===== src/rtl/vga_draw_pkg.sv =====
// Shared drawing definitions: controller state encoding, default geometry and widths,
// and the octant sign/swap tables used to expand one midpoint step into eight points.
package vga_draw_pkg;

    typedef enum logic [2:0] {
        IDLE  = 3'd0,
        CLEAR = 3'd1,
        INIT  = 3'd2,
        PLOT  = 3'd3,
        STEP  = 3'd4,
        DONE  = 3'd5
    } state_t;

    localparam int DEF_X_W   = 8;
    localparam int DEF_Y_W   = 7;
    localparam int DEF_R_W   = 6;
    localparam int DEF_COL_W = 3;
    localparam int DEF_H_RES = 160;
    localparam int DEF_V_RES = 120;

    // Bit k describes octant k: swap puts py on x / px on y, neg flips that axis offset.
    localparam logic [7:0] OCT_NEG_X = 8'b1010_1010;
    localparam logic [7:0] OCT_NEG_Y = 8'b1100_1100;
    localparam logic [7:0] OCT_SWAP  = 8'b1111_0000;

endpackage


===== src/rtl/circle_plotter_if.sv =====
// Pixel write port between the circle plotter and the VGA adapter.
interface circle_plotter_if #(
    parameter int X_W   = 8,
    parameter int Y_W   = 7,
    parameter int COL_W = 3
);
    logic [X_W-1:0]   x;
    logic [Y_W-1:0]   y;
    logic [COL_W-1:0] col;
    logic             plot;
    logic             plot_rdy;

    // Valid/ready: a pixel transfers on a rising edge where plot && plot_rdy are both high;
    // once plot is raised the master holds x, y and col stable until that transfer.
    modport master (output x, y, col, plot, input plot_rdy);
    modport slave  (input x, y, col, plot, output plot_rdy);
endinterface


===== src/rtl/circle_plotter_pixel_clip.sv =====
// One axis of pixel placement: signed centre+offset, visibility test against the
// resolution, and the coordinate truncated back to the port width.
module pixel_clip #(
    parameter int C_W = 8,
    parameter int S_W = 10,
    parameter int RES = 160
) (
    input  logic [C_W-1:0]        centre,
    input  logic signed [S_W-1:0] offset,
    output logic                  in_range,
    output logic [C_W-1:0]        coord
);
    localparam logic signed [S_W-1:0] RES_S = S_W'(RES);

    logic signed [S_W-1:0] sum;

    always_comb begin
        sum      = $signed({{(S_W-C_W){1'b0}}, centre}) + offset;
        in_range = !sum[S_W-1] && (sum < RES_S);
        coord    = sum[C_W-1:0];
    end
endmodule


===== src/rtl/circle_plotter.sv =====
// Midpoint circle outline plotter with full-screen clear, clipping and plot back-pressure.
// Define CIRCLE_FILL_EN to draw filled discs as four horizontal spans per step.
module circle_plotter
    import vga_draw_pkg::*;
#(
    parameter int X_W        = DEF_X_W,
    parameter int Y_W        = DEF_Y_W,
    parameter int R_W        = DEF_R_W,
    parameter int COL_W      = DEF_COL_W,
    parameter int H_RES      = DEF_H_RES,
    parameter int V_RES      = DEF_V_RES,
    parameter int CLR_COLOUR = 0
) (
    input  logic             clk,
    input  logic             rst,
    input  logic             start,
    input  logic             clear,
    input  logic [X_W-1:0]   cx,
    input  logic [Y_W-1:0]   cy,
    input  logic [R_W-1:0]   radius,
    input  logic [COL_W-1:0] colour,
    circle_plotter_if.master pix,
    output logic             busy,
    output logic             done,
    output state_t           state_dbg
);
    localparam int S_W = ((X_W > Y_W) ? X_W : Y_W) + 2;
    localparam int Q_W = R_W + 2;
    localparam int D_W = R_W + 3;
    localparam logic [X_W-1:0] X_LAST = X_W'(H_RES - 1);
    localparam logic [Y_W-1:0] Y_LAST = Y_W'(V_RES - 1);

    state_t                state, state_nx;
    logic [X_W-1:0]        cx_q, x_cnt, x_pt;
    logic [Y_W-1:0]        cy_q, y_cnt, y_pt;
    logic [R_W-1:0]        r_q;
    logic [COL_W-1:0]      col_q;
    logic signed [Q_W-1:0] px, py, px_nx, py_nx;
    logic signed [D_W-1:0] d, d_nx, px_d, py_d, r_d;
    logic [2:0]            k;
    logic signed [S_W-1:0] px_s, py_s, off_x, off_y;
    logic                  x_in, y_in, adv, last_pt;
`ifdef CIRCLE_FILL_EN
    logic signed [S_W-1:0] sx, half, row;
    logic                  span_end;
`endif

    assign state_dbg = state;

    always_comb begin
        px_s = {{(S_W-Q_W){px[Q_W-1]}}, px};
        py_s = {{(S_W-Q_W){py[Q_W-1]}}, py};
`ifdef CIRCLE_FILL_EN
        // k[1] picks the py-rows (span half-width px) or px-rows (half-width py); k[0] the side.
        half     = k[1] ? py_s : px_s;
        row      = k[1] ? px_s : py_s;
        off_x    = sx - half;
        off_y    = k[0] ? -row : row;
        span_end = (sx == half + half);
        last_pt  = span_end && (k[1:0] == 2'b11);
`else
        off_x   = OCT_SWAP[k] ? py_s : px_s;
        off_y   = OCT_SWAP[k] ? px_s : py_s;
        if (OCT_NEG_X[k]) off_x = -off_x;
        if (OCT_NEG_Y[k]) off_y = -off_y;
        last_pt = (k == 3'd7);
`endif
        px_d = {{(D_W-Q_W){px[Q_W-1]}}, px};
        py_d = {{(D_W-Q_W){py[Q_W-1]}}, py};
        r_d  = {{(D_W-R_W){1'b0}}, r_q};
        if (d[D_W-1]) begin
            d_nx  = d + (px_d <<< 2) + D_W'(6);
            py_nx = py;
        end else begin
            d_nx  = d + ((px_d - py_d) <<< 2) + D_W'(10);
            py_nx = py - Q_W'(1);
        end
        px_nx = px + Q_W'(1);
    end

    pixel_clip #(.C_W(X_W), .S_W(S_W), .RES(H_RES)) u_clip_x (
        .centre(cx_q), .offset(off_x), .in_range(x_in), .coord(x_pt)
    );
    pixel_clip #(.C_W(Y_W), .S_W(S_W), .RES(V_RES)) u_clip_y (
        .centre(cy_q), .offset(off_y), .in_range(y_in), .coord(y_pt)
    );

    always_ff @(posedge clk or negedge rst) begin
        if (!rst) state <= IDLE;
        else      state <= state_nx;
    end

    always_comb begin
        state_nx = state;
        pix.plot = 1'b0;
        pix.x    = '0;
        pix.y    = '0;
        pix.col  = '0;
        done     = 1'b0;
        busy     = (state != IDLE);
        adv      = 1'b0;
        case (state)
            IDLE: begin
                if (clear)      state_nx = CLEAR;
                else if (start) state_nx = INIT;
            end
            CLEAR: begin
                pix.plot = 1'b1;
                pix.x    = x_cnt;
                pix.y    = y_cnt;
                pix.col  = COL_W'(CLR_COLOUR);
                if (pix.plot_rdy && x_cnt == X_LAST && y_cnt == Y_LAST) state_nx = DONE;
            end
            INIT: state_nx = PLOT;
            PLOT: begin
                // Clipped points never raise plot, so they advance without waiting on the sink.
                pix.plot = x_in && y_in;
                if (x_in && y_in) begin
                    pix.x   = x_pt;
                    pix.y   = y_pt;
                    pix.col = col_q;
                end
                adv = !(x_in && y_in) || pix.plot_rdy;
                if (adv && last_pt) state_nx = STEP;
            end
            STEP: state_nx = (px_nx <= py_nx) ? PLOT : DONE;
            DONE: begin
                done     = 1'b1;
                state_nx = IDLE;
            end
            default: state_nx = IDLE;
        endcase
    end

    always_ff @(posedge clk or negedge rst) begin
        if (!rst) begin
            cx_q  <= '0;
            cy_q  <= '0;
            r_q   <= '0;
            col_q <= '0;
            x_cnt <= '0;
            y_cnt <= '0;
            px    <= '0;
            py    <= '0;
            d     <= '0;
            k     <= '0;
`ifdef CIRCLE_FILL_EN
            sx    <= '0;
`endif
        end else begin
            case (state)
                IDLE: begin
                    if (clear) begin
                        x_cnt <= '0;
                        y_cnt <= '0;
                    end else if (start) begin
                        cx_q  <= cx;
                        cy_q  <= cy;
                        r_q   <= radius;
                        col_q <= colour;
                    end
                end
                CLEAR: begin
                    if (pix.plot_rdy) begin
                        if (x_cnt == X_LAST) begin
                            x_cnt <= '0;
                            y_cnt <= y_cnt + Y_W'(1);
                        end else begin
                            x_cnt <= x_cnt + X_W'(1);
                        end
                    end
                end
                INIT: begin
                    px <= '0;
                    py <= {{(Q_W-R_W){1'b0}}, r_q};
                    d  <= D_W'(3) - (r_d <<< 1);
                    k  <= '0;
`ifdef CIRCLE_FILL_EN
                    sx <= '0;
`endif
                end
                PLOT: begin
                    if (adv) begin
`ifdef CIRCLE_FILL_EN
                        if (span_end) begin
                            sx <= '0;
                            k  <= k + 3'd1;
                        end else begin
                            sx <= sx + S_W'(1);
                        end
`else
                        k <= k + 3'd1;
`endif
                    end
                end
                STEP: begin
                    d  <= d_nx;
                    px <= px_nx;
                    py <= py_nx;
                    k  <= '0;
`ifdef CIRCLE_FILL_EN
                    sx <= '0;
`endif
                end
                default: ;
            endcase
        end
    end
endmodule

===== src/flat_wrapper.sv =====
// flat-port wrapper written by rule: the top's interface ports become plain ports
module circle_plotter_flat import vga_draw_pkg::*;
#(
    parameter int X_W        = DEF_X_W,
    parameter int Y_W        = DEF_Y_W,
    parameter int R_W        = DEF_R_W,
    parameter int COL_W      = DEF_COL_W,
    parameter int H_RES      = DEF_H_RES,
    parameter int V_RES      = DEF_V_RES,
    parameter int CLR_COLOUR = 0
)
  (clk, rst, start, clear, cx, cy, radius, colour, busy, done, state_dbg, pix_x, pix_y, pix_col, pix_plot, pix_plot_rdy);
  circle_plotter_if #(.X_W(X_W), .Y_W(Y_W), .COL_W(COL_W)) pix_i ();
  input  logic clk;
  input  logic rst;
  input  logic start;
  input  logic clear;
  input  logic [X_W-1:0] cx;
  input  logic [Y_W-1:0] cy;
  input  logic [R_W-1:0] radius;
  input  logic [COL_W-1:0] colour;
  output logic busy;
  output logic done;
  output state_t state_dbg;
  output wire logic [$bits(pix_i.x)-1:0] pix_x;
  output wire logic [$bits(pix_i.y)-1:0] pix_y;
  output wire logic [$bits(pix_i.col)-1:0] pix_col;
  output wire logic [$bits(pix_i.plot)-1:0] pix_plot;
  input wire logic [$bits(pix_i.plot_rdy)-1:0] pix_plot_rdy;
  assign pix_x = pix_i.x;
  assign pix_y = pix_i.y;
  assign pix_col = pix_i.col;
  assign pix_plot = pix_i.plot;
  assign pix_i.plot_rdy = pix_plot_rdy;
  circle_plotter #(.X_W(X_W), .Y_W(Y_W), .R_W(R_W), .COL_W(COL_W), .H_RES(H_RES), .V_RES(V_RES), .CLR_COLOUR(CLR_COLOUR)) u_core (.clk(clk), .rst(rst), .start(start), .clear(clear), .cx(cx), .cy(cy), .radius(radius), .colour(colour), .pix(pix_i), .busy(busy), .done(done), .state_dbg(state_dbg));
endmodule

===== config.mk =====
export PLATFORM = ihp-sg13g2
export DESIGN_NAME = circle_plotter_flat
export DESIGN_NICKNAME = d
export VERILOG_FILES = /design/src/rtl/vga_draw_pkg.sv /design/src/rtl/circle_plotter_if.sv /design/src/rtl/circle_plotter_pixel_clip.sv /design/src/rtl/circle_plotter.sv /design/src/flat_wrapper.sv
export SDC_FILE = /design/constraint.sdc
export NUM_CORES = 1
export LEC_CHECK = 0
export BUFFER_PORTS_ARGS = -buffer_cell sg13g2_buf_2
export CAP_MARGIN = 20
export CELL_PAD_IN_SITES_DETAIL_PLACEMENT = 1
export CELL_PAD_IN_SITES_GLOBAL_PLACEMENT = 1
export CORE_UTILIZATION = 45
export DETAILED_ROUTE_END_ITERATION = 16
export HOLD_SLACK_MARGIN = 0.15
export PLACE_DENSITY = 0.81
export RECOVER_POWER = 100
export SETUP_SLACK_MARGIN = 0.4
export SYNTH_ARGS = -nofsm -noshare
export SYNTH_HDL_FRONTEND = slang
export SYNTH_SLANG_ARGS = --single-unit

===== constraint.sdc =====
create_clock -name clk -period 2.9 [get_ports clk]
set_input_delay 0.29 -clock clk [delete_from_list [all_inputs] [get_ports clk]]
set_output_delay 0.29 -clock clk [all_outputs]
set_load 0.01 [all_outputs]

==> run metrics, run 1 <==
Initial Utilization=between 40 and 50%; kind of critical path=flip-flop to primary output; Synth Warn #=1; post-synthesis sequential area ratio=between 20% and 30%; Clk Latency, worst-skew pair=roughly 0.3 ns; DIE AREA=0.0401 mm2; CP arrival=2.76 ns; period utilisation layout=105%; Setup WS post-layout=-0.153 ns; Final min period=a little over 3 ns; filler instances=about 2000; drt first pass iters=5; first-pass GRT wire length=about 47 mm; DRC viols=0; pin slew with the least headroom to its limit=about 0.42 ns; Site Rows=43; largest net degree at the start of global routing=17; CP required=around 2.6 ns; CTS tree=done; number of hold violations in the final report=0; highest net fanout along the worst path=8; Routed Antenna Nets=0; RSZ-0062 raised after global routing=true; Max H-tree Level=4; share of layout cells above drive strength 1=a little over a tenth; gr ovfl total=0; Fin Clk Skew=around 0.0054 ns; initial antenna violation count=0; CTS sink cnt=between 60 and 70; Final Wtd Congestion=approximately 0.46; total leakage power=approximately 760 nW; via count=between 7000 and 8000; Seq cells post-synth=69; io pins=53; Via density=6.64; Final nets=1090; max-fanout violation count=1; startpoint types=flip-flop; Worst-path clk slew=0.03 ns; area leader, netlist=dfrbpq_1; Max clock buf depth=2; slew margin rel.=~83%; total global-route track usage=under 10%; Routed WL=29.7 mm; CTS root buf=buf_8; mean post-synth cell area=12.9 um2; Peak VDD IR=7610 uV; ant diodes=0; most common flop cell mapped by yosys=dfrbpq_1; count of cell types in the netlist=34; dpl hpwl=about 22 mm; crit end category=primary output; share of the synthesized area in the top cell type=27.5%; 1st-iter DRT viols=roughly 390; hold crit path type=primary input to flip-flop; core area=0.0268 mm2; Area growth, synth to finish=12.8%; Pwr per Cell Area=552 mW/mm2; Final Slew Violations=0; synth top area cells=dfrbpq_1 (27%), o21ai_1 (8.2%), xnor2_1 (7.6%), mux2_1 (6.9%), nand2_1 (6.7%); syn_nets=985; # Max-Cap Violations=0; vias in the first global route=7098; status=finished with violations; TritonCTS Buffers=17; IO buf count=between 50 and 60; Mapped Cells=~960; Die Height=between 200 and 250 um; Synth Cell Area=about 0.012 mm2; failing checks=max-fanout violations, negative setup slack; # Taps=0; Finished Core Util=between 50% and 60%; wire length per cell=27.8 um; DP Worst Slack=-0.0534 ns; Final setup viols=24; Die X=200 um; fmax=between 300 and 400 MHz
## cell type report
class                      instances  area, um2  share of cell area, %
sequential                        69       3390                   24.4
clock buffer                      17        749                   5.40
clock inverter                    11       59.9                  0.431
inverter                          41        225                   1.62
timing repair buffer             176       1520                   11.0
multi-input combinational        756       7940                   57.2
## routing by layer
| layer | wire length (um) | GRT usage (%) | vias to the layer above |
|---|---|---|---|
| Metal3 | 12100 | 14.4 | 176 |
| Metal4 | 1010 | 0.0773 | 4 |
| Metal5 | 18 | 0 | - |
| Metal1 | - | - | 3568 |
| Metal2 | 16600 | 26.2 | 3357 |
## per-stage QoR
step	instance area, um2	std cells	hold slack (ns)	setup TNS (ns)	power (mW)
floorplan	12300	956	0.282	0	5.13
finish	13900	1070	0.185	-2.54	7.66
global route	13900	1070	0.155	-7.58	8.20
detailed placement	12500	996	0.304	-0.399	6.04
CTS	13700	1051	0.167	-1.33	7.50
global placement	12500	996	0.306	0	5.92
## sequential cells by signal, summed over array words and instances (netlist names)
name and count:
u_core.cx_q 8, u_core.d 8, u_core.px 8, u_core.py 8, u_core.x_cnt 8, u_core.cy_q 7, u_core.y_cnt 7, u_core.r_q 6
u_core.col_q 3, u_core.k 3, u_core.state_dbg 3
## worst paths after layout
kind	cells past startpoint	slack, ns	from	end
setup / recovery	17	-0.15	u_core.k[2]	pix_x[6]
hold / removal	2	0.18	radius[0]	u_core.r_q[0]
setup reg to reg	26	-0.04	u_core.k[2]	u_core.state_dbg[0]
hold reg to reg	1	0.31	u_core.y_cnt[2]	u_core.y_cnt[2]
max in group asynchronous	4	1.81	rst	u_core.cy_q[2]
min in group asynchronous	1	0.37	rst	u_core.d[3]
## worst max-delay path, cell delays in order (launching register included)
cell	delay, ns
dfrbpq_2	0.21
buf_8	0.10
buf_16	0.07
mux2_2	0.21
or2_1	0.12
mux2_2	0.14
o21ai_1	0.08
buf_1	0.11
a21oi_1	0.08
a221oi_1	0.25
buf_1	0.13
nor3_1	0.05
a21oi_2	0.12
mux2_1	0.22
or3_2	0.24
buf_8	0.11
o21ai_1	0.10
buf_2	0.11
## cells in the mapped netlist (all sizes together) (23+ instances only)
| master | n |
|---|---|
| a22oi | 23 |
| and2 | 30 |
| nand3 | 37 |
| nand2 | 113 |
| buf | 90 |
| a21o | 24 |
| xnor2 | 64 |
| inv | 41 |
| o21ai | 111 |
| mux2 | 49 |
| nor2 | 71 |
| a21oi | 62 |
| nor3 | 33 |
| dfrbpq | 69 |
## report_power, final
group	total, mW	switching (mW)	internal (mW)
clock network	1.21	0.370	0.836
logic	4.41	2.49	1.92
registers	2.05	0.296	1.75
## placed cells by master, fill, tap and decap left out, types with 3 or more instances in the layout
master	count
xor2_1	21
or2_1	14
nand4_1	8
or3_1	5
nor4_1	9
inv_1	51
nor2b_1	12
and3_1	15
nor3_2	3
a21o_1	22
xnor2_1	64
buf_4	4
a21oi_1	55
dfrbpq_2	4
dfrbpq_1	65
a22oi_1	23
mux2_2	5
o21ai_1	111
a21oi_2	7
nand2b_1	19
nand3_1	37
buf_2	61
nor3_1	30
buf_1	106
and2_1	30
mux2_1	44
nand3b_1	7
nand2_1	111
nor2_1	71
a221oi_1	21
buf_16	17
buf_8	5
and4_1	4
## cell families (layout without fill, tap and decap cells)
logic type	Yosys count	after routing	share of synthesized area [%]
simple gates	381	381	26.8
mux	49	49	7.26
buf+inv	131	245	8.54
flops	69	69	27.5
compound gates	241	241	19.9
xor+xnor	85	85	10.0
## repair_timing
action | in CTS | in global routing
setup endpoints to repair | 26 | 27
pin swaps | 21 | 16
setup buffers | 27 | 19
gates resized for setup | 29 | 18
hold buffers | 0 | 0
gates cloned | 0 | 0
Power figures use the tool's default switching activity.
==> run 2: changes to the inputs <==
--- a/config.mk
+++ b/config.mk
@@ -9,12 +9,14 @@
 export CAP_MARGIN = 20
 export CELL_PAD_IN_SITES_DETAIL_PLACEMENT = 1
 export CELL_PAD_IN_SITES_GLOBAL_PLACEMENT = 1
-export CORE_UTILIZATION = 45
+export CORE_MARGIN = 20
+export CORE_UTILIZATION = 43
 export DETAILED_ROUTE_END_ITERATION = 16
 export HOLD_SLACK_MARGIN = 0.15
-export PLACE_DENSITY = 0.81
+export PLACE_DENSITY = 0.78
 export RECOVER_POWER = 100
 export SETUP_SLACK_MARGIN = 0.4
 export SYNTH_ARGS = -nofsm -noshare
 export SYNTH_HDL_FRONTEND = slang
 export SYNTH_SLANG_ARGS = --single-unit
+export TNS_END_PERCENT = 5
==> run 2 against run 1 <==
Compared with the run above: the flow still finishes with violations (max-fanout violations, negative setup slack); clock skew is 0.0088 ns higher; global-route usage decreased by 0.89 points; sequential power barely moved; sequential cell count did not move; die area is 9.0% higher; critical path depth grew 5; clock power hardly changed; first-iteration DRC count is 8.5% lower; worst setup slack got worse by 0.053 ns; sequential share of layout area down 0.80 points; register-to-register slack better by 0.09 ns; core utilization shrank 0.78 points; largest cell class unchanged; largest power group unchanged.
==> run metrics, run 2 (same netlist as run 1, synthesis figures left out) <==
Internal=4.68 mW (+3.8%); Site Rows=44 (+2.3%); sw frac=40.9% (-0.35 points); failing checks=max-fanout violations, negative setup slack; Peak VDD IR=11400 uV (+49%); slew margin rel.=84.3% (+1.3 points); # Max-Cap Violations=0 (unchanged); Final setup viols=19 (-21%); Initial Utilization=43.8% (-2.2 points); Clk Latency, worst-skew pair=0.31 ns (about the same); Final nets=1121 (+2.8%); io pins=53 (unchanged); Die Height=209 um (+4.4%); Finished Layout Cells=1101 (+2.9%); CP required=2.61 ns (about the same); ant diodes=0 (unchanged); Metal3 Usage GRT=12.7% (-1.7 points); vias in the first global route=7179 (+1.1%); Final min period=3.11 ns (+0.0531 ns); 1st-iter DRT viols=354 (-8.5%); RSZ-0062 raised after global routing=true; core area=0.0281 mm2 (+5.0%); Post-Layout Inst Area=0.0144 mm2 (+3.4%); DIE AREA=0.0437 mm2 (+9.0%); crit end category=primary output; DP Worst Slack=-0.0357 ns (+0.0177 ns); max-fanout violation count=1 (unchanged); first-pass GRT wire length=46.9 mm (+0.48%); CTS sink cnt=69 (unchanged); share of layout cells above drive strength 1=12.8% (+2.2 points); Comb power frac=58.8% (+1.3 points); highest net fanout along the worst path=8 (unchanged); Area growth, synth to finish=16.7%; Routed WL=30.7 mm (+3.2%); Pwr per Cell Area=551 mW/mm2 (-0.23%); Clk network pwr share=15.1% (-0.7 points); number of hold violations in the final report=0 (unchanged); Final Slew Violations=0 (unchanged); placed inst area=0.0126 mm2 (+0.23%); most common cell after layout, fill and taps aside=buf_1; status=finished with violations; fmax=322 MHz (-1.7%); Max H-tree Level=4 (unchanged); overall power=7.91 mW (+3.2%); Final Wtd Congestion=0.504 (+9.6%); most frequent cells in the layout=buf_1 (113), nand2_1 (111), o21ai_1 (111); DRC viols=0 (unchanged); via count=7170 (+0.91%); switching pwr=3.23 mW (+2.3%); Placed Cells=996 (unchanged); filler instances=2085 (+5.2%); Max clock buf depth=2 (unchanged); busiest metal layer after global routing=Metal2; initial antenna violation count=0 (unchanged); pin slew with the least headroom to its limit=0.393 ns (-0.0314 ns); largest net degree at the start of global routing=17 (unchanged); Die X=209 um (+4.4%); IO buf count=52 (unchanged); CP arrival=2.82 ns (+0.06 ns); dpl hpwl=22.1 mm (-1.5%); gr ovfl total=0 (unchanged); grt Metal4 use=0.705% (+0.63 points); Setup WS post-layout=-0.206 ns (-0.0531 ns); Routed Antenna Nets=0 (unchanged); CTS root buf=buf_8; Via density=6.51 (-1.9%); startpoint types=flip-flop; drt first pass iters=4 (-1); sequential share of power=26.1% (-0.6 points); CTS tree=done; hold crit path type=primary input to flip-flop; TritonCTS Buffers=17 (unchanged); kind of critical path=flip-flop to primary output; wire length per cell=27.9 um (+0.32%); Worst-path clk slew=0.03 ns (about the same); Metal2 usage=24.0% (-2.2 points); # Taps=0 (unchanged); total leakage power=820 nW (+7.3%); Fin Clk Skew=0.0141 ns (+0.00878 ns); total global-route track usage=8.99% (-0.89 points); period utilisation layout=107% (+1.8 points)
run 2: worst max-delay path: stages (launching register included):
cell	delay (ns)
dfrbpq_2	0.21
buf_8	0.08
and2_1	0.09
a22oi_1	0.11
buf_8	0.11
buf_8	0.08
o21ai_1	0.05
xor2_1	0.13
buf_2	0.12
buf_1	0.08
buf_1	0.07
buf_1	0.08
buf_1	0.08
nand2_1	0.07
a21oi_2	0.12
nand2b_1	0.10
nand4_1	0.13
a21oi_1	0.10
nand4_1	0.13
or3_1	0.24
buf_8	0.12
o21ai_1	0.12
buf_2	0.12
run 2: area by class of cell:
type | count | area [um2] | area share (%)
sequential | 69 | 3390 | 23.6
clock buffer | 17 | 749 | 5.22
timing repair buffer | 207 | 1970 | 13.7
clock inverter | 11 | 59.9 | 0.417
inverter | 41 | 238 | 1.66
multi-input combinational | 756 | 7960 | 55.4
run 2: per-layer routing:
metal | wire length [um] | vias to the layer above
Metal1 | - | 3618
Metal2 | 17100 | 3330
Metal3 | 12100 | 218
Metal4 | 1460 | 4
Metal5 | 14 | -
run 2: per-stage QoR:
| step | utilization, % | setup TNS, ns | hold slack [ns] |
|---|---|---|---|
| global placement | 44.7 | 0 | 0.303 |
| CTS | 50.0 | -0.00371 | 0.163 |
| global route | 51.1 | -7.52 | 0.145 |
| floorplan | - | 0 | 0.282 |
| detailed placement | 44.7 | -0.0942 | 0.310 |
| finish | 51.1 | -3.21 | 0.181 |
run 2: worst paths after layout:
check                                 from  cells after the start         endpoint  slack, ns
max                            u_core.k[2]                     22         pix_y[1]      -0.21
min                                  cy[5]                      2   u_core.cy_q[5]       0.18
max reg2reg                    u_core.k[2]                     23      u_core.k[2]       0.05
min reg2reg                u_core.col_q[1]                      1  u_core.col_q[1]       0.32
max in group asynchronous              rst                      4      u_core.d[5]       1.74
min in group asynchronous              rst                      1  u_core.x_cnt[0]       0.28
run 2: what timing repair did:
action                                  4_1_cts  5_1_grt
gates resized for setup                      52       24
hold endpoints to repair                      0        6
setup buffers                                54       17
hold buffers                                  0        6
endpoints found under the setup margin       26       27
pin swaps                                    39       27
run 2: power groups by stage:
| stage | registers, mW | clock network, mW | logic (mW) |
|---|---|---|---|
| finish | 2.06 | 1.20 | 4.65 |
| CTS | 2.06 | 1.21 | 4.42 |
| detailed placement | 2.06 | 0 | 4.01 |
| global route | 2.10 | 1.25 | 5.10 |
| global placement | 2.05 | 0 | 3.92 |
| floorplan | 1.86 | 0 | 3.27 |
==> run 3: changes to the inputs <==
--- a/config.mk
+++ b/config.mk
@@ -15,6 +15,7 @@
 export HOLD_SLACK_MARGIN = 0.15
 export PLACE_DENSITY = 0.78
 export RECOVER_POWER = 100
+export REMOVE_ABC_BUFFERS = 1
 export SETUP_SLACK_MARGIN = 0.4
 export SYNTH_ARGS = -nofsm -noshare
 export SYNTH_HDL_FRONTEND = slang
==> run 3 against run 2 <==
Compared with the run above: the flow still finishes with violations (max-fanout violations, negative setup slack); sequential power is essentially flat; largest power group unchanged; routed wire length grew 1.2%; first-iteration DRC count grew 17%; register-to-register slack improved by 0.13 ns; combinational power shrank 2%; worst setup slack better by 0.030 ns; largest cell class unchanged; worst hold slack better by 0.0040 ns; clock power is essentially flat.
==> run metrics, run 3 (same netlist as run 1, synthesis figures left out) <==
status=finished with violations; failing checks=max-fanout violations, negative setup slack; Hold WS=0.185 ns (+0.00398 ns); Die Height=209 um (unchanged); Placed Cells=1005 (+0.90%); Clk Latency, worst-skew pair=0.30 ns (about the same); pin slew with the least headroom to its limit=0.374 ns (-0.0182 ns); Peak VDD IR=13600 uV (+20%); Routed Antenna Nets=0 (unchanged); Site Rows=44 (unchanged); Worst-path clk slew=0.03 ns (about the same); Final nets=1131 (+0.89%); Max H-tree Level=4 (unchanged); Routed WL=31.0 mm (+1.2%); CP required=2.61 ns (about the same); Pwr per Cell Area=550 mW/mm2 (about the same); startpoint types=flip-flop; Fin Clk Skew=0.00873 ns (-0.00540 ns); # Taps=0 (unchanged); Comb power frac=58.4% (-0.4 points); first-pass GRT wire length=48.5 mm (+3.5%); vias in the first global route=7326 (+2.0%); crit end category=primary output; wire length per cell=27.9 um (+0.26%); switching pwr=3.21 mW (-0.61%); gr ovfl total=0 (unchanged); Area growth, synth to finish=15.9%; 1st-iter DRT viols=415 (+17%); TritonCTS Buffers=17 (unchanged); largest net degree at the start of global routing=17 (unchanged); hold crit path type=primary input to flip-flop; highest net fanout along the worst path=4 (-4); # Max-Cap Violations=0 (unchanged); sw frac=40.9% (+0.069 points); via count=7219 (+0.68%); Die X=209 um (unchanged); period utilisation layout=106% (-1.0 points); drt first pass iters=5 (+1); CTS root buf=buf_8; total global-route track usage=9.33% (+0.34 points); CP max stage delay=0.19 ns (-0.05 ns); Final setup viols=19 (unchanged); DRC viols=0 (unchanged); RSZ-0062 raised after global routing=true; CP max-delay cell=dfrbpq_2; total leakage power=823 nW (+0.36%); io pins=53 (unchanged); DIE AREA=0.0437 mm2 (unchanged); IO buf count=52 (unchanged); Finished Layout Cells=1111 (+0.91%); initial antenna violation count=0 (unchanged); most common cell after layout, fill and taps aside=buf_1; Setup WS post-layout=-0.176 ns (+0.0300 ns); CP arrival=2.79 ns (-0.03 ns); number of hold violations in the final report=0 (unchanged); Max clock buf depth=2 (unchanged); kind of critical path=flip-flop to primary output; Final Wtd Congestion=0.521 (+3.4%); Clk network pwr share=15.3% (+0.2 points); critical path's most frequent cell=buf_1; sequential share of power=26.3% (+0.2 points); most frequent cells in the layout=buf_1 (133), o21ai_1 (111), nand2_1 (110); core area=0.0281 mm2 (unchanged); Initial Utilization=43.8% (unchanged); share of layout cells above drive strength 1=12.2% (-0.57 points); CTS sink cnt=69 (unchanged); dpl hpwl=23.1 mm (+4.6%); slew margin rel.=85.1% (+0.73 points); max-fanout violation count=1 (unchanged); Internal=4.63 mW (-0.89%); Final min period=3.08 ns (-0.0300 ns); CTS tree=done; Final Slew Violations=0 (unchanged); Via density=6.50 (-0.22%); ant diodes=0 (unchanged); fmax=325 MHz (+0.97%)
run 3: cell types whose count changed in the layout (fill, tap and decap cells not counted), sizes merged:
cell / change
buf: +14
dlygate4sd3: -4
run 3: stage by stage:
| step | cell area (um2) | setup TNS [ns] | total power [mW] | worst slack, ns | util (%) |
|---|---|---|---|---|---|
| 5_1_grt | 14300 | -6.58 | 8.41 | -0.404 | 50.8 |
| 3_3_place_gp | 12600 | 0 | 5.96 | 0.0639 | 45.0 |
| 3_5_place_dp | 12600 | -0.167 | 6.07 | -0.0404 | 45.0 |
| 4_1_cts | 14000 | -0.642 | 7.62 | -0.0518 | 49.9 |
| 2_1_floorplan | 11500 | -2.74 | 4.86 | -0.156 | - |
| 6_report | 14300 | -2.38 | 7.85 | -0.176 | 50.8 |
run 3: layout make-up:
class / instances / area (um2)
repair buffers: 217 / 1860
inverters: 41 / 225
clock buffers: 17 / 749
clock inverters: 11 / 59.9
flip-flops and latches: 69 / 3390
fillers: 2066 / 13800
multi-input cells: 756 / 7980
run 3: worst paths after layout:
kind | from | endpoint | slack, ns | cells after the start
max | u_core.py[0] | pix_y[1] | -0.18 | 31
max reg2reg | u_core.k[2] | u_core.state_dbg[1] | 0.18 | 20
min reg2reg | u_core.y_cnt[2] | u_core.y_cnt[2] | 0.31 | 1
max in group asynchronous | rst | u_core.d[5] | 1.90 | 4
min | radius[2] | u_core.r_q[2] | 0.18 | 2
min in group asynchronous | rst | u_core.col_q[1] | 0.45 | 2
run 3: worst max-delay path, delay by kind of cell (launching register included):
kind	cells	cell delay (ns)
DFF	1	0.19
and+or+nand+nor	2	0.18
AOI/OAI and AO/OA	2	0.21
buffers and inverters	26	1.82
xor gates and xnor gates	1	0.07
run 3: repair_timing:
item,4_1_cts,5_1_grt
resized for setup,34,20
hold endpoints to repair,0,2
setup buffers,57,19
pin swaps,40,33
hold buffers,0,2
setup endpoints to repair,26,27
gates cloned,0,0
run 3: per-layer routing:
layer	vias to the layer above	GRT usage (%)	wire (um)
Metal1	3640	-	-
Metal5	-	0	27
Metal2	3418	24.7	17000
Metal3	157	13.7	12900
Metal4	4	0.272	1130
run 3: power groups by stage:
stage	clock network (mW)	logic, mW	registers, mW
final	1.20	4.58	2.06
after global routing	1.26	5.04	2.11
after CTS	1.21	4.35	2.06
after detailed placement	0	4.01	2.06
after global placement	0	3.91	2.05
after floorplan	0	2.77	2.09
